===== config.mk =====
export PLATFORM = ihp-sg13g2
export DESIGN_NAME = ram_burst_reader
export DESIGN_NICKNAME = d
export VERILOG_FILES = /design/src/rtl/ram_burst_reader.sv
export SDC_FILE = /design/constraint.sdc
export NUM_CORES = 1
export LEC_CHECK = 0
export BUFFER_PORTS_ARGS = -buffer_cell sg13g2_buf_4
export CELL_PAD_IN_SITES_DETAIL_PLACEMENT = 1
export CELL_PAD_IN_SITES_GLOBAL_PLACEMENT = 1
export CORE_UTILIZATION = 35
export CTS_BUF_LIST = sg13g2_buf_8 sg13g2_buf_16
export DETAILED_ROUTE_END_ITERATION = 10
export PLACE_DENSITY = 0.71
export SETUP_SLACK_MARGIN = 0.3
export SYNTH_ARGS = -nofsm -noshare
export SYNTH_HDL_FRONTEND = slang
export SYNTH_SLANG_ARGS = --single-unit
export TNS_END_PERCENT = 20

===== constraint.sdc =====
create_clock -name clk -period 1.7 [get_ports clk]
set_input_delay 0.085 -clock clk [delete_from_list [all_inputs] [get_ports clk]]
set_output_delay 0.085 -clock clk [all_outputs]
set_load 0.05 [all_outputs]

===== src/rtl/ram_burst_reader.sv =====
// Burst read initiator for a 1024x64 RAM with one-cycle read latency and a 4-entry output FIFO.
// Optional wrap bursts are enabled by defining RAM_BURST_READER_WRAP_EN.
module ram_burst_reader #(
  parameter int AW = 10,
  parameter int DW = 64,
  parameter int LW = 8
) (
  input  logic          clk,
  input  logic          rst,
  input  logic          req_valid,
  output logic          req_ready,
  input  logic [AW-1:0] req_addr,
  input  logic [LW-1:0] req_len,
`ifdef RAM_BURST_READER_WRAP_EN
  input  logic          req_wrap,
`endif
  output logic [AW-1:0] ram_raddr,
  input  logic [DW-1:0] ram_rd,
  output logic          out_valid,
  input  logic          out_ready,
  output logic [DW-1:0] out_data,
  output logic          out_last,
  output logic          busy
);

  typedef enum logic {IDLE, BUSY} state_t;

  state_t        state, state_nxt;
  logic          rdy_en;
  logic [AW-1:0] base, cur_addr;
  logic [LW-1:0] len;
  logic          wrap_in, wrap_q;
  logic [LW:0]   issued;
  logic          vld_p0, last_p0;
  logic          vld_p1, last_p1;
  logic [DW:0]   fifo_mem [4];
  logic [1:0]    wr_ptr, rd_ptr;
  logic [2:0]    fifo_cnt, inflight;
  logic [DW:0]   head;
  logic          accept, issue, push, pop, done;

`ifdef RAM_BURST_READER_WRAP_EN
  assign wrap_in = req_wrap;
`else
  assign wrap_in = 1'b0;
`endif

  // Wrap only applies to power-of-two lengths; otherwise fall back to incrementing.
  function automatic logic [AW-1:0] next_addr(input logic [AW-1:0] a, input logic [AW-1:0] b,
                                             input logic [LW-1:0] l, input logic w);
    logic [AW-1:0] mask;
    logic [LW:0]   lp1;
    mask = AW'(l);
    lp1  = {1'b0, l} + 1'b1;
    if (w && ((lp1 & {1'b0, l}) == '0))
      return (b & ~mask) | ((a + 1'b1) & mask);
    return a + 1'b1;
  endfunction

  assign accept   = req_valid && req_ready;
  assign inflight = fifo_cnt + 3'(vld_p0) + 3'(vld_p1);
  assign issue    = (state == BUSY) && (issued <= {1'b0, len}) && (inflight < 3'd4);
  assign push     = vld_p1;
  assign head     = fifo_mem[rd_ptr];
  assign out_valid = (fifo_cnt != 3'd0);
  assign out_data  = out_valid ? head[DW-1:0] : '0;
  assign out_last  = out_valid && head[DW];
  assign pop      = out_valid && out_ready;
  assign done     = pop && head[DW];

  always_ff @(posedge clk) begin
    if (!rst) state <= IDLE;
    else      state <= state_nxt;
  end

  always_comb begin
    state_nxt = state;
    case (state)
      IDLE:    if (accept) state_nxt = BUSY;
      BUSY:    if (done)   state_nxt = IDLE;
      default: state_nxt = IDLE;
    endcase
  end

  always_comb begin
    req_ready = 1'b0;
    busy      = 1'b0;
    case (state)
      IDLE:    req_ready = rdy_en;
      BUSY:    busy      = 1'b1;
      default: ;
    endcase
  end

  always_ff @(posedge clk) begin
    if (!rst) begin
      rdy_en    <= 1'b0;
      issued    <= '0;
      ram_raddr <= '0;
      vld_p0    <= 1'b0;
      vld_p1    <= 1'b0;
      wr_ptr    <= '0;
      rd_ptr    <= '0;
      fifo_cnt  <= '0;
    end else begin
      rdy_en <= 1'b1;
      if (accept) issued <= '0;
      else if (issue) issued <= issued + 1'b1;
      // stage A: address presented to the RAM
      if (issue) ram_raddr <= cur_addr;
      vld_p0 <= issue;
      // stage B: RAM data valid on ram_rd
      vld_p1 <= vld_p0;
      if (push) wr_ptr <= wr_ptr + 1'b1;
      if (pop)  rd_ptr <= rd_ptr + 1'b1;
      case ({push, pop})
        2'b10:   fifo_cnt <= fifo_cnt + 1'b1;
        2'b01:   fifo_cnt <= fifo_cnt - 1'b1;
        default: fifo_cnt <= fifo_cnt;
      endcase
    end
  end

  always_ff @(posedge clk) begin
    if (accept) begin
      base     <= req_addr;
      cur_addr <= req_addr;
      len      <= req_len;
      wrap_q   <= wrap_in;
    end else if (issue) begin
      cur_addr <= next_addr(cur_addr, base, len, wrap_q);
    end
    if (issue) last_p0 <= (issued == {1'b0, len});
    last_p1 <= last_p0;
    if (push) fifo_mem[wr_ptr] <= {last_p1, ram_rd};
  end

endmodule


* Word-level counts from Yosys, hierarchy flattened
Memory sizes are Yosys's and may differ from the RTL's. A register that Yosys moved wholly into a read port is not among the register bits.
Cells that the tools add are included.
** Word-level totals
- Flip-flop bits (word level) :: 50
- Bits in writable memories :: 260
- Input port bits :: 86
- Output and inout bits :: 78
- Logic and storage cells :: 56
- Memories kept :: 1
** Operators by class
- $add $sub $neg :: 8
- Order comparisons :: 2
- Equal/unequal tests :: 3
- Multiplexer cells :: 17
- Bitwise gates (word level) :: 2
- Reduce and logical (&&, ||, !) cells :: 10
** Memories
- fifo_mem :: words 4, bits a word 65, read ports 1, clocked after Yosys merged registers in 1, write ports 1, RTL line 36 : logic [DW:0] fifo_mem [4];
** Operator list (count)
- $mux 64 :: 1
- $mux 10 :: 3
- $add 10x1->10 const B :: 1
- $add 9x1->9 const B :: 1
- $eq 9x8->1 :: 1
- $le 9x8->1 :: 1
- $mux 1 :: 9
- $add 3x1->3 :: 2
- $logic_and 1x1->1 :: 6
- $pmux 3 s2 :: 1
- $add 2x1->2 const B :: 2
- $mux 2 :: 2
- $reduce_bool 2->1 :: 2
- $add 3x1->3 const B :: 1
- $lt 3x3->1 const B :: 1
- $reduce_bool 3->1 :: 1
- $sub 3x1->3 const B :: 1
- $eq 2x1->1 const B :: 1
- $eq 2x2->1 const B :: 1
- $not 1->1 :: 2
- $pmux 1 s2 :: 1
- $reduce_or 2->1 :: 1

* Logic depth before layout (Yosys ltp)
Gate-level depths: netlist of the first run.
- Word-level depth :: 9
- Gate-level depth with buffers :: 10
- Mapped depth without buffers :: 7

* Worst setup path after synthesis of the first run
Ideal clock, no wire load.
- Path kind :: register to output
- Start :: register (tool-made name)
- End :: output out_data[10]
- Data arrival time :: 1403 ps
- Required time :: 1615 ps
- Setup slack :: 212 ps
- Cell stages (with the launch flop) :: 5
- Path buffers :: 2
- Cell sequence :: dfrbpq_1 > buf_1 > buf_1 > mux4_1 > nor2b_1
** RTL lines
- to (decl) :: RTL line 21 : output logic [DW-1:0] out_data,

* Worst setup path in the final report of the first run
- Start :: register len[1]
- End :: register issued[2]
** Between the ends
- Word-level cells in the longest chain between the ends :: 3
** RTL lines
- from (decl) :: RTL line 31 : logic [LW-1:0] len;
- from (signal assigned) :: RTL line 128 : len <= req_len;
- $le 9x8->1 :: RTL line 62 : assign issue = (state == BUSY) && (issued <= {1'b0, len}) && (inflight < 3'd4);
- $logic_and 1x1->1 (2 in series) :: RTL line 62
- to (signal assigned) :: RTL line 108 : else if (issue) issued <= issued + 1'b1;
- to (decl) :: RTL line 33 : logic [LW:0] issued;
Every way passes these cells.
A chain may end at the register's enable or synchronous reset.

==> results of run 1 <==
## layout make-up
class / instances / area (µm²) / area share (%)
flip-flops and latches: 312 / 15300 / 44.0
inverters: 6 / 32.7 / 0.0940
multi-input cells: 596 / 10000 / 28.8
repair buffers: 368 / 5120 / 14.7
tie cells: 312 / 2260 / 6.51
clock buffers: 49 / 2030 / 5.83
## power groups by stage
stage,clock (W),sequential [W],combinational (W)
finish,0.00591,0.0112,0.00225
global route,0.00629,0.0112,0.00242
floorplan,0,0.0112,0.00152
detailed placement,0,0.0113,0.00205
CTS,0.00602,0.0112,0.00224
global placement,0,0.0112,0.00203
## per-layer routing
metal / global-route usage [%] / vias up / part of all wire [%]
Metal5: 0 / - / 0
Metal3: 11.6 / 16 / 47
Metal4: 0 / 0 / 0.17
Metal2: 15.6 / 4011 / 53
Metal1: - / 4887 / -
## repair_timing
| item | in CTS | in global routing |
|---|---|---|
| pin swaps | 6 | 12 |
| setup buffers | 9 | 9 |
| setup endpoints to repair | 130 | 181 |
| resized for setup | 46 | 26 |
| hold buffers | 83 | 0 |
| hold endpoints to repair | 277 | 0 |
## path summary, 6_finish.rpt
path                                               end  slack [ns]  cells past startpoint
worst min register to register         last_p1$_DFF_P_        0.22                      0
worst min-delay path                  state$_SDFF_PN0_        0.05                      4
worst max-delay path            issued[2]$_SDFFE_PP0P_        0.24                      9
worst max register to register  issued[2]$_SDFFE_PP0P_        0.24                      9
## sequential cells by signal, summed over array words and instances, names as in the netlist, 2 cells and up, named ones only
name       count
fifo_cnt       3
wr_ptr         2
rd_ptr         2
ram_raddr     10
cur_addr      10
len            8
fifo_mem     260
issued         9
## layout by cell type, fill, tap and decap left out, drive strengths merged
cell type,instances
a21o,4
a21oi,23
a221oi,1
a22oi,2
and2,24
and3,5
and4,3
buf,334
dfrbpq,312
dlygate4sd3,83
inv,6
mux2,277
mux4,65
nand2,26
nand2b,14
nand3,12
nand3b,4
nand4,9
nor2,12
nor2b,73
nor3,4
nor4,1
o21ai,17
or4,2
tiehi,312
xnor2,16
xor2,2
## through the flow
step	hold WS, ns	instances	power [W]	utilization (%)
5_1_grt	0.0278	1643	0.0200	47.7
6_report	0.0473	1643	0.0193	47.7
4_1_cts	0.0135	1634	0.0194	47.4
3_3_place_gp	0.205	1493	0.0133	42.3
2_1_floorplan	0.117	1304	0.0127	-
3_5_place_dp	0.205	1493	0.0133	42.3
## critical path: cells and delay by family, from the launching register on
kind                   cells  cell delay (ns)
AO/OA/AOI/OAI              3             0.35
XOR/XNOR                   1             0.09
buffers and inverters      2             0.21
flip-flops                 1             0.19
AND/OR/NAND/NOR            3             0.49
## cells by family (layout without fill, tap and decap cells)
logic type,Yosys count,in the layout,share of synthesized area (%)
mux,342,342,29.0
simple gates,189,189,6.70
other cells,1,312,0.0280
compound gates,47,47,1.76
flops,312,312,59.0
buf+inv,84,423,2.54
xor+xnor,18,18,1.01
==> summary.txt, run 1 <==
Routing
  • Drt wl/cell: 29.5 µm
  • Metal4 Wirelength: 82 µm
  • Final WL: 48400 µm
  • Vias/cell: 5.43
  • Post-DRT Antenna Nets: 0
  • DRC viols: 0
  • Number of DRC markers in iteration 0: 244
  • WL Metal2: 25700 µm
  • DRT Pass-1 Iters: 4
  • Total vias in the final route: 8914
  • Routed length on Metal3: 22600 µm

Timing
  • Max-fanout violation count: 0
  • Hold Vio Cnt, Final: 0
  • Setup Viol. Count Final: 0
  • F_max: 683 MHz
  • Final Cycle Share: 86.1%
  • Layout Skew: 0.0113 ns
  • Crit path time final: 1.46 ns
  • RSZ-0062 raised after global routing: true
  • Worst slew margin: 87.8%
  • Slew @ Worst Pin: 0.307 ns
  • Final worst setup slack: 0.236 ns
  • Final slew viol count: 0
  • Setup TNS: 0 ns

GRT
  • Global-route wire length before repair: 74400 µm
  • Largest net degree at the start of global routing: 9
  • Initial antenna violation count: 0
  • Gr ovfl total: 0
  • Vias in the first global route: 10500
  • Tot GR Track Use: 6.70%

Critical path
  • Worst setup EP type: flop
  • Slowest stage delay, CP: 0.19 ns
  • CP Class: reg2reg
  • Setup crit start: len[1]$_DFFE_PP_
  • Crit-path max FO: 5
  • CP arrival: 1.65 ns
  • Cell mode on critical path: a21oi_2
  • FF-to-FF Start: len[1]$_DFFE_PP_
  • CP cell instances: xnor2_1 -> nand4_1 -> nor4_2 -> a22oi_1 -> a21oi_2 -> buf_8 -> buf_1 -> nand3b_1 -> a21oi_2
  • Setup crit start kind: flop
  • Worst endpoint required time: 1.89 ns
  • Slowest CP cell: dfrbpq_2

Place
  • DP Worst Slack: 0.0598 ns
  • Port Buffers: 163
  • Detail Placement HPWL: 35700 µm
  • Last weighted congestion value of the routability-driven placer: 0.505
  • Placement Cell Area: 0.0308 mm²

Power
  • P_sw: 0.00322 W
  • Net switching fraction of the power: 16.6%
  • Pwr dens: 557 mW/mm²
  • Clock power frac: 30.6%
  • Comb pwr share: 11.6%
  • Register share of total power: 57.8%
  • Leak Pwr: 2540 nW
  • Worst VDD drop: 10400 µV
  • P_int: 0.0161 W

Cells and area
  • # diodes: 0
  • Final Instance Area: 0.0348 mm²
  • P&R area growth vs syn: 34.2%
  • Layout fillers: 4409
  • Nets@finish: 1730
  • Share of layout cells above drive strength 1: 17.9%

Die
  • Well tap count: 0
  • Die Ht: 307 µm
  • Starting density of the core: 35.5%
  • Core Area: 0.0729 mm²
  • Die area: 0.0943 mm²
  • Die X: 307 µm
  • Std-Cell Rows: 71
  • Ports: 164

Clock network
  • Worst-case clock buffer depth: 3
  • Worst skew pair latency: 0.33 ns
  • Root Driver: buf_8
  • TritonCTS Sinks: 312
  • TritonCTS clock tree: done
  • H-tree depth: 3
  • Clock-pin slew on the worst setup and hold paths: 0.03 ns
  • Cts bufs inserted: 48

Synthesis
  • Most frequent cell after synthesis: dfrbpq_1
  • Synth Instances: 993
  • Commonest cells post-synth: dfrbpq_1 (312), mux2_1 (277), nor2b_1 (73)
  • Avg Synthesized Cell Area: 26.1 µm²
  • YS warnings: 1
  • Share of the synthesized area in the top cell type: 59.0%
  • Post-Syn Area: 0.0259 mm²
  • Top cells by area, synth: dfrbpq_1 (59%), mux2_1 (19%), mux4_1 (9.6%), nor2b_1 (2.6%), buf_1 (1.9%)
  • Synthesized flop and latch total: 312
  • Library cells used by synthesis: 30
  • Area leader, netlist: dfrbpq_1
  • Post-synth top flop: dfrbpq_1
  • Post-synthesis sequential area ratio: 59.0%

Status
  • Status: completed

Min path
  • Worst min-delay path class: in2reg
  • Worst hold start: out_ready

Job
  • # Max-Cap Violations: 0
Note: power is estimated with default switching activity, not from simulation.
==> run 2, diff against run 1 <==
Settings changed: CORE_MARGIN set to 18.
==> run 2 against run 1 <==
  * Count of clock-buffer cells in the layout did not move
  * Clock power barely moved
  * Global-route usage rose by 0.079 points
  * Clock skew fell by 0.00081 ns
  * Critical endpoint is now ram_raddr[9]$_SDFFE_PN0P_
  * Largest power group unchanged
==> summary.txt, run 2 (synthesized netlist as in run 1, its figures left out) <==
Status
  • Status: completed

Timing
  • Crit path time final: 1.48 ns
  • F_max: 675 MHz
  • Max-fanout violation count: 0
  • Worst slew margin: 88.0%
  • Final Cycle Share: 87.2%
  • Layout Skew: 0.0105 ns
  • Final slew viol count: 0
  • Setup Viol. Count Final: 0
  • Hold Vio Cnt, Final: 0
  • Slew @ Worst Pin: 0.302 ns
  • Setup TNS: 0 ns
  • RSZ-0062 raised after global routing: true

Cells and area
  • Layout fillers: 4438
  • FF+latch area: 0.0153 mm²
  • Area of the multi-input gates: 0.00999 mm²
  • Max FFs per register: 260
  • Largest Register: fifo_mem
  • Share of layout cells above drive strength 1: 17.5%
  • Leading registers by flop count: fifo_mem: 260 flops, cur_addr: 10 flops, ram_raddr: 10 flops
  • P&R area growth vs syn: 34.6%
  • Commonest non-fill, non-tap cell in the layout: tiehi
  • # diodes: 0
  • Commonest non-fill, non-tap cells in the layout: tiehi (312), dfrbpq_1 (300), mux2_1 (277), buf_4 (182), buf_1 (85)
  • Final std cells w/o fill: 1661
  • Nets@finish: 1748

Clock network
  • Cts bufs inserted: 48
  • Clock-pin slew on the worst setup and hold paths: 0.03 ns
  • TritonCTS Sinks: 312
  • Worst skew pair latency: 0.31 ns
  • TritonCTS clock tree: done
  • H-tree depth: 3
  • Root Driver: buf_8
  • Worst-case clock buffer depth: 3

GRT
  • GRT Metal2 Usage: 15.9%
  • GR peak layer: Metal2
  • GR Layer Usage Metal4: 0.0404%
  • Initial antenna violation count: 0
  • Grt Metal3 use: 11.6%
  • Tot GR Track Use: 6.78%
  • Largest net degree at the start of global routing: 9
  • Global-route wire length before repair: 76100 µm
  • Vias in the first global route: 10600
  • Gr ovfl total: 0

Min path
  • Worst min-delay path class: in2reg

Place
  • Detail Placement HPWL: 36600 µm
  • Last weighted congestion value of the routability-driven placer: 0.502
  • Port Buffers: 163
  • Placed Instances: 1497

Critical path
  • Crit path to: ram_raddr[9]$_SDFFE_PN0P_
  • FF-to-FF Start: issued[1]$_SDFFE_PP0P_
  • Worst setup EP type: flop
  • Worst endpoint required time: 1.89 ns
  • Setup crit start: issued[1]$_SDFFE_PP0P_
  • Reg-to-reg endpoint: ram_raddr[9]$_SDFFE_PN0P_
  • CP Class: reg2reg
  • Reg2Reg Depth: 9
  • Reg2reg setup slack: 0.22 ns
  • Crit-path max FO: 5
  • CP arrival: 1.68 ns
  • Setup crit start kind: flop

Power
  • Pwr dens: 554 mW/mm²
  • Worst VDD drop: 5890 µV
  • Leak Pwr: 2530 nW

Die
  • Die X: 308 µm
  • Core Area: 0.0729 mm²
  • Std-Cell Rows: 71
  • Ports: 164
  • Well tap count: 0
  • Die Ht: 308 µm
  • Die area: 0.0949 mm²
  • Starting density of the core: 35.5%

Routing
  • DRC viols: 0
  • Total vias in the final route: 9014
  • Drt wl/cell: 29.6 µm
  • Final WL: 49100 µm
  • Vias/cell: 5.43
  • Post-DRT Antenna Nets: 0
  • DRT Pass-1 Iters: 4
  • Number of DRC markers in iteration 0: 272

Job
  • # Max-Cap Violations: 0
run 2: changes by cell type in the layout (fill, tap and decap cells not counted), moves of 2 or more:
cell,change
nor2b_2,-6
nor2b_1,+6
dfrbpq_1,-2
buf_8,-6
buf_1,+18
dfrbpq_2,+2
buf_2,-10
buf_4,+17
run 2: worst min path at each step:
stage / slack, ns / cells after the start / to / from
detailed placement: 0.21 / 0 / last_p1$_DFF_P_ / last_p0$_DFFE_PP_
CTS: -0.04 / 2 / fifo_mem[3][37]$_DFFE_PP_ / ram_rd[37]
floorplan: 0.12 / 0 / rdy_en$_DFF_P_ / rst
finish: 0.07 / 2 / rdy_en$_DFF_P_ / rst
global placement: 0.21 / 0 / last_p1$_DFF_P_ / last_p0$_DFFE_PP_
global route: 0.05 / 4 / state$_SDFF_PN0_ / out_ready
run 2: layout make-up:
cell class / instances / area share (%)
Timing Repair Buffer: 386 / 15.0
Clock buffer: 49 / 5.81
Inverter: 6 / 0.0937
Multi-Input combinational cell: 596 / 28.7
Tie cell: 312 / 6.49
Sequential cell: 312 / 43.9
run 2: per-stage QoR:
stage	power, W	hold WS (ns)	worst slack [ns]	utilization [%]	cell area [µm²]
CTS	0.0194	-0.0424	0.248	47.5	34600
global placement	0.0133	0.206	0.156	42.3	30800
global route	0.0199	0.0497	0.124	47.8	34900
floorplan	0.0127	0.117	0.212	-	28200
finish	0.0193	0.0667	0.218	47.8	34900
detailed placement	0.0133	0.208	0.129	42.3	30800
run 2: where the power goes:
group          switching (W)  internal (W)
registers           0.000313        0.0109
clock network        0.00210       0.00380
logic               0.000793       0.00144
total                0.00321        0.0161
run 2: repair_timing:
action                                 4_1_cts  5_1_grt
pin swaps                                    7        9
setup endpoints to repair                  184      250
hold buffers                                81        1
gates resized for setup                     58       24
endpoints found under the hold margin      274        4
gates cloned                                 0        0
setup buffers                               21       12
run 2: worst max-delay path, stage by stage, from the launching register on:
cell	delay, ns
dfrbpq_2	0.20
xnor2_1	0.10
nand4_1	0.16
nor4_2	0.18
a22oi_1	0.13
a21oi_2	0.14
buf_8	0.11
buf_1	0.09
mux2_1	0.17
and2_1	0.08
run 2: layer usage:
metal   up-vias  routed length, µm
Metal3       45              22600
Metal2     4040              26200
Metal5        -                  0
Metal4        0                268
Metal1     4929                  -
==> run 3, diff against run 2 <==
Settings changed: CORE_ASPECT_RATIO set to 1.75.
==> run 3 against run 2 <==
  * Count of clock-buffer cells in the layout stayed put
  * Largest power group unchanged
  * Non-clock buffer count down 12
  * Worst setup slack better by 0.030 ns
  * Largest cell class unchanged
  * Critical path type unchanged
  * Critical endpoint is now ram_raddr[3]$_SDFFE_PN0P_
  * Critical path depth unchanged
  * Sequential power barely moved
  * Routed wire length is 1.4% higher
  * Highest routed layer unchanged
  * Utilization rose by 0.12 points
  * Clock power increased by 7.6%
==> summary.txt, run 3 (synthesized netlist as in run 1, its figures left out) <==
Status
  • Status: completed

Clock network
  • TritonCTS clock tree: done
  • Cts bufs inserted: 48
  • Root Driver: buf_16
  • H-tree depth: 3
  • Worst skew pair latency: 0.27 ns
  • Worst-case clock buffer depth: 3
  • TritonCTS Sinks: 312
  • Clock-pin slew on the worst setup and hold paths: 0.02 ns

Die
  • Die X: 242 µm
  • Std-Cell Rows: 94
  • Die Ht: 396 µm
  • Ports: 164
  • Core Area: 0.0728 mm²
  • Well tap count: 0
  • Die area: 0.0957 mm²
  • Starting density of the core: 35.6%

Critical path
  • CP arrival: 1.60 ns
  • Setup crit start kind: flop
  • Worst endpoint required time: 1.85 ns
  • Crit-path max FO: 8
  • Worst setup EP type: flop
  • CP Class: reg2reg

Timing
  • F_max: 689 MHz
  • Final slew viol count: 0
  • Final worst setup slack: 0.248 ns
  • Hold Vio Cnt, Final: 0
  • Max-fanout violation count: 0
  • Setup Viol. Count Final: 0
  • Crit path time final: 1.45 ns
  • Final Cycle Share: 85.4%
  • Setup TNS: 0 ns
  • RSZ-0062 raised after global routing: true
  • Layout Skew: 0.00413 ns
  • Slew @ Worst Pin: 0.280 ns
  • Worst slew margin: 88.9%

GRT
  • Largest net degree at the start of global routing: 9
  • Vias in the first global route: 10200
  • Initial antenna violation count: 0
  • Gr ovfl total: 0
  • Global-route wire length before repair: 76300 µm
  • Tot GR Track Use: 6.94%

Routing
  • Drt wl/cell: 30.2 µm
  • Number of DRC markers in iteration 0: 258
  • Vias/cell: 5.44
  • DRT Pass-1 Iters: 4
  • Final WL: 49800 µm
  • Post-DRT Antenna Nets: 0
  • DRC viols: 0
  • Total vias in the final route: 8977

Job
  • # Max-Cap Violations: 0

Power
  • Leak Pwr: 2530 nW
  • Worst VDD drop: 5630 µV
  • Pwr dens: 566 mW/mm²

Cells and area
  • Share of layout cells above drive strength 1: 17.3%
  • P&R area growth vs syn: 34.8%
  • Max FFs per register: 260
  • Largest Register: fifo_mem
  • Final std cells w/o fill: 1649
  • Nets@finish: 1736
  • Leading registers by flop count: fifo_mem: 260 flops, cur_addr: 10 flops, ram_raddr: 10 flops
  • Commonest non-fill, non-tap cell in the layout: tiehi
  • Commonest non-fill, non-tap cells in the layout: tiehi (312), dfrbpq_1 (306), mux2_1 (277), buf_4 (171), dlygate4sd3_1 (82)
  • # diodes: 0

Place
  • DP Worst Slack: 0.0932 ns
  • Placed Instances: 1498
  • Detail Placement HPWL: 37600 µm
  • Last weighted congestion value of the routability-driven placer: 0.498
  • Port Buffers: 163

Min path
  • Worst min-delay path class: in2reg
## run 3: metal layers
| metal | share of wire, % | routed length, µm | vias to the layer above | global-route usage, % |
|---|---|---|---|---|
| Metal5 | 0 | 0 | - | 0 |
| Metal4 | 0.32 | 161 | 0 | 0 |
| Metal3 | 41 | 20500 | 37 | 10.2 |
| Metal2 | 58 | 29100 | 4041 | 18.4 |
| Metal1 | - | - | 4899 | - |
## run 3: power by group
part	switching [W]	internal [W]
sequential	0.000310	0.0109
clock	0.00215	0.00419
combinational	0.000794	0.00144
total	0.00326	0.0165
## run 3: metrics by stage
step	hold slack (ns)	util [%]	power [W]	instance area (µm²)
after floorplan	0.117	-	0.0127	28200
after global placement	0.216	42.3	0.0133	30800
after detailed placement	0.209	42.3	0.0133	30800
after CTS	0.000590	47.7	0.0199	34700
after global routing	0.0249	47.9	0.0204	34900
final	0.0608	47.9	0.0198	34900
## run 3: final cells by class
| type | count | area, µm² |
|---|---|---|
| clock buffers | 49 | 2220 |
| fillers | 4409 | 37900 |
| inverters | 6 | 32.7 |
| multi-input cells | 596 | 9980 |
| flip-flops and latches | 312 | 15300 |
| tie cells | 312 | 2260 |
| repair buffers | 374 | 5120 |
## run 3: path summary, 6_finish.rpt
check	start	cells after the start	to	slack, ns
max	issued[2]$_SDFFE_PP0P_	9	ram_raddr[3]$_SDFFE_PN0P_	0.25
min	req_addr[7]	3	cur_addr[7]$_DFFE_PP_	0.06
max reg2reg	issued[2]$_SDFFE_PP0P_	9	ram_raddr[3]$_SDFFE_PN0P_	0.25
min reg2reg	last_p0$_DFFE_PP_	0	last_p1$_DFF_P_	0.21
## run 3: critical path: stages (launching register included)
cell	delay, ns
dfrbpq_1	0.22
nand2b_1	0.11
nand4_1	0.16
and4_1	0.14
o21ai_1	0.17
a21oi_2	0.13
buf_8	0.11
buf_16	0.08
mux2_1	0.13
and2_1	0.09
## run 3: what timing repair did
| action | 4_1_cts | 5_1_grt |
|---|---|---|
| setup buffers | 9 | 11 |
| pin swaps | 5 | 7 |
| endpoints found under the setup margin | 190 | 226 |
| hold buffers | 82 | 0 |
| resized for setup | 52 | 17 |
| endpoints found under the hold margin | 274 | 0 |
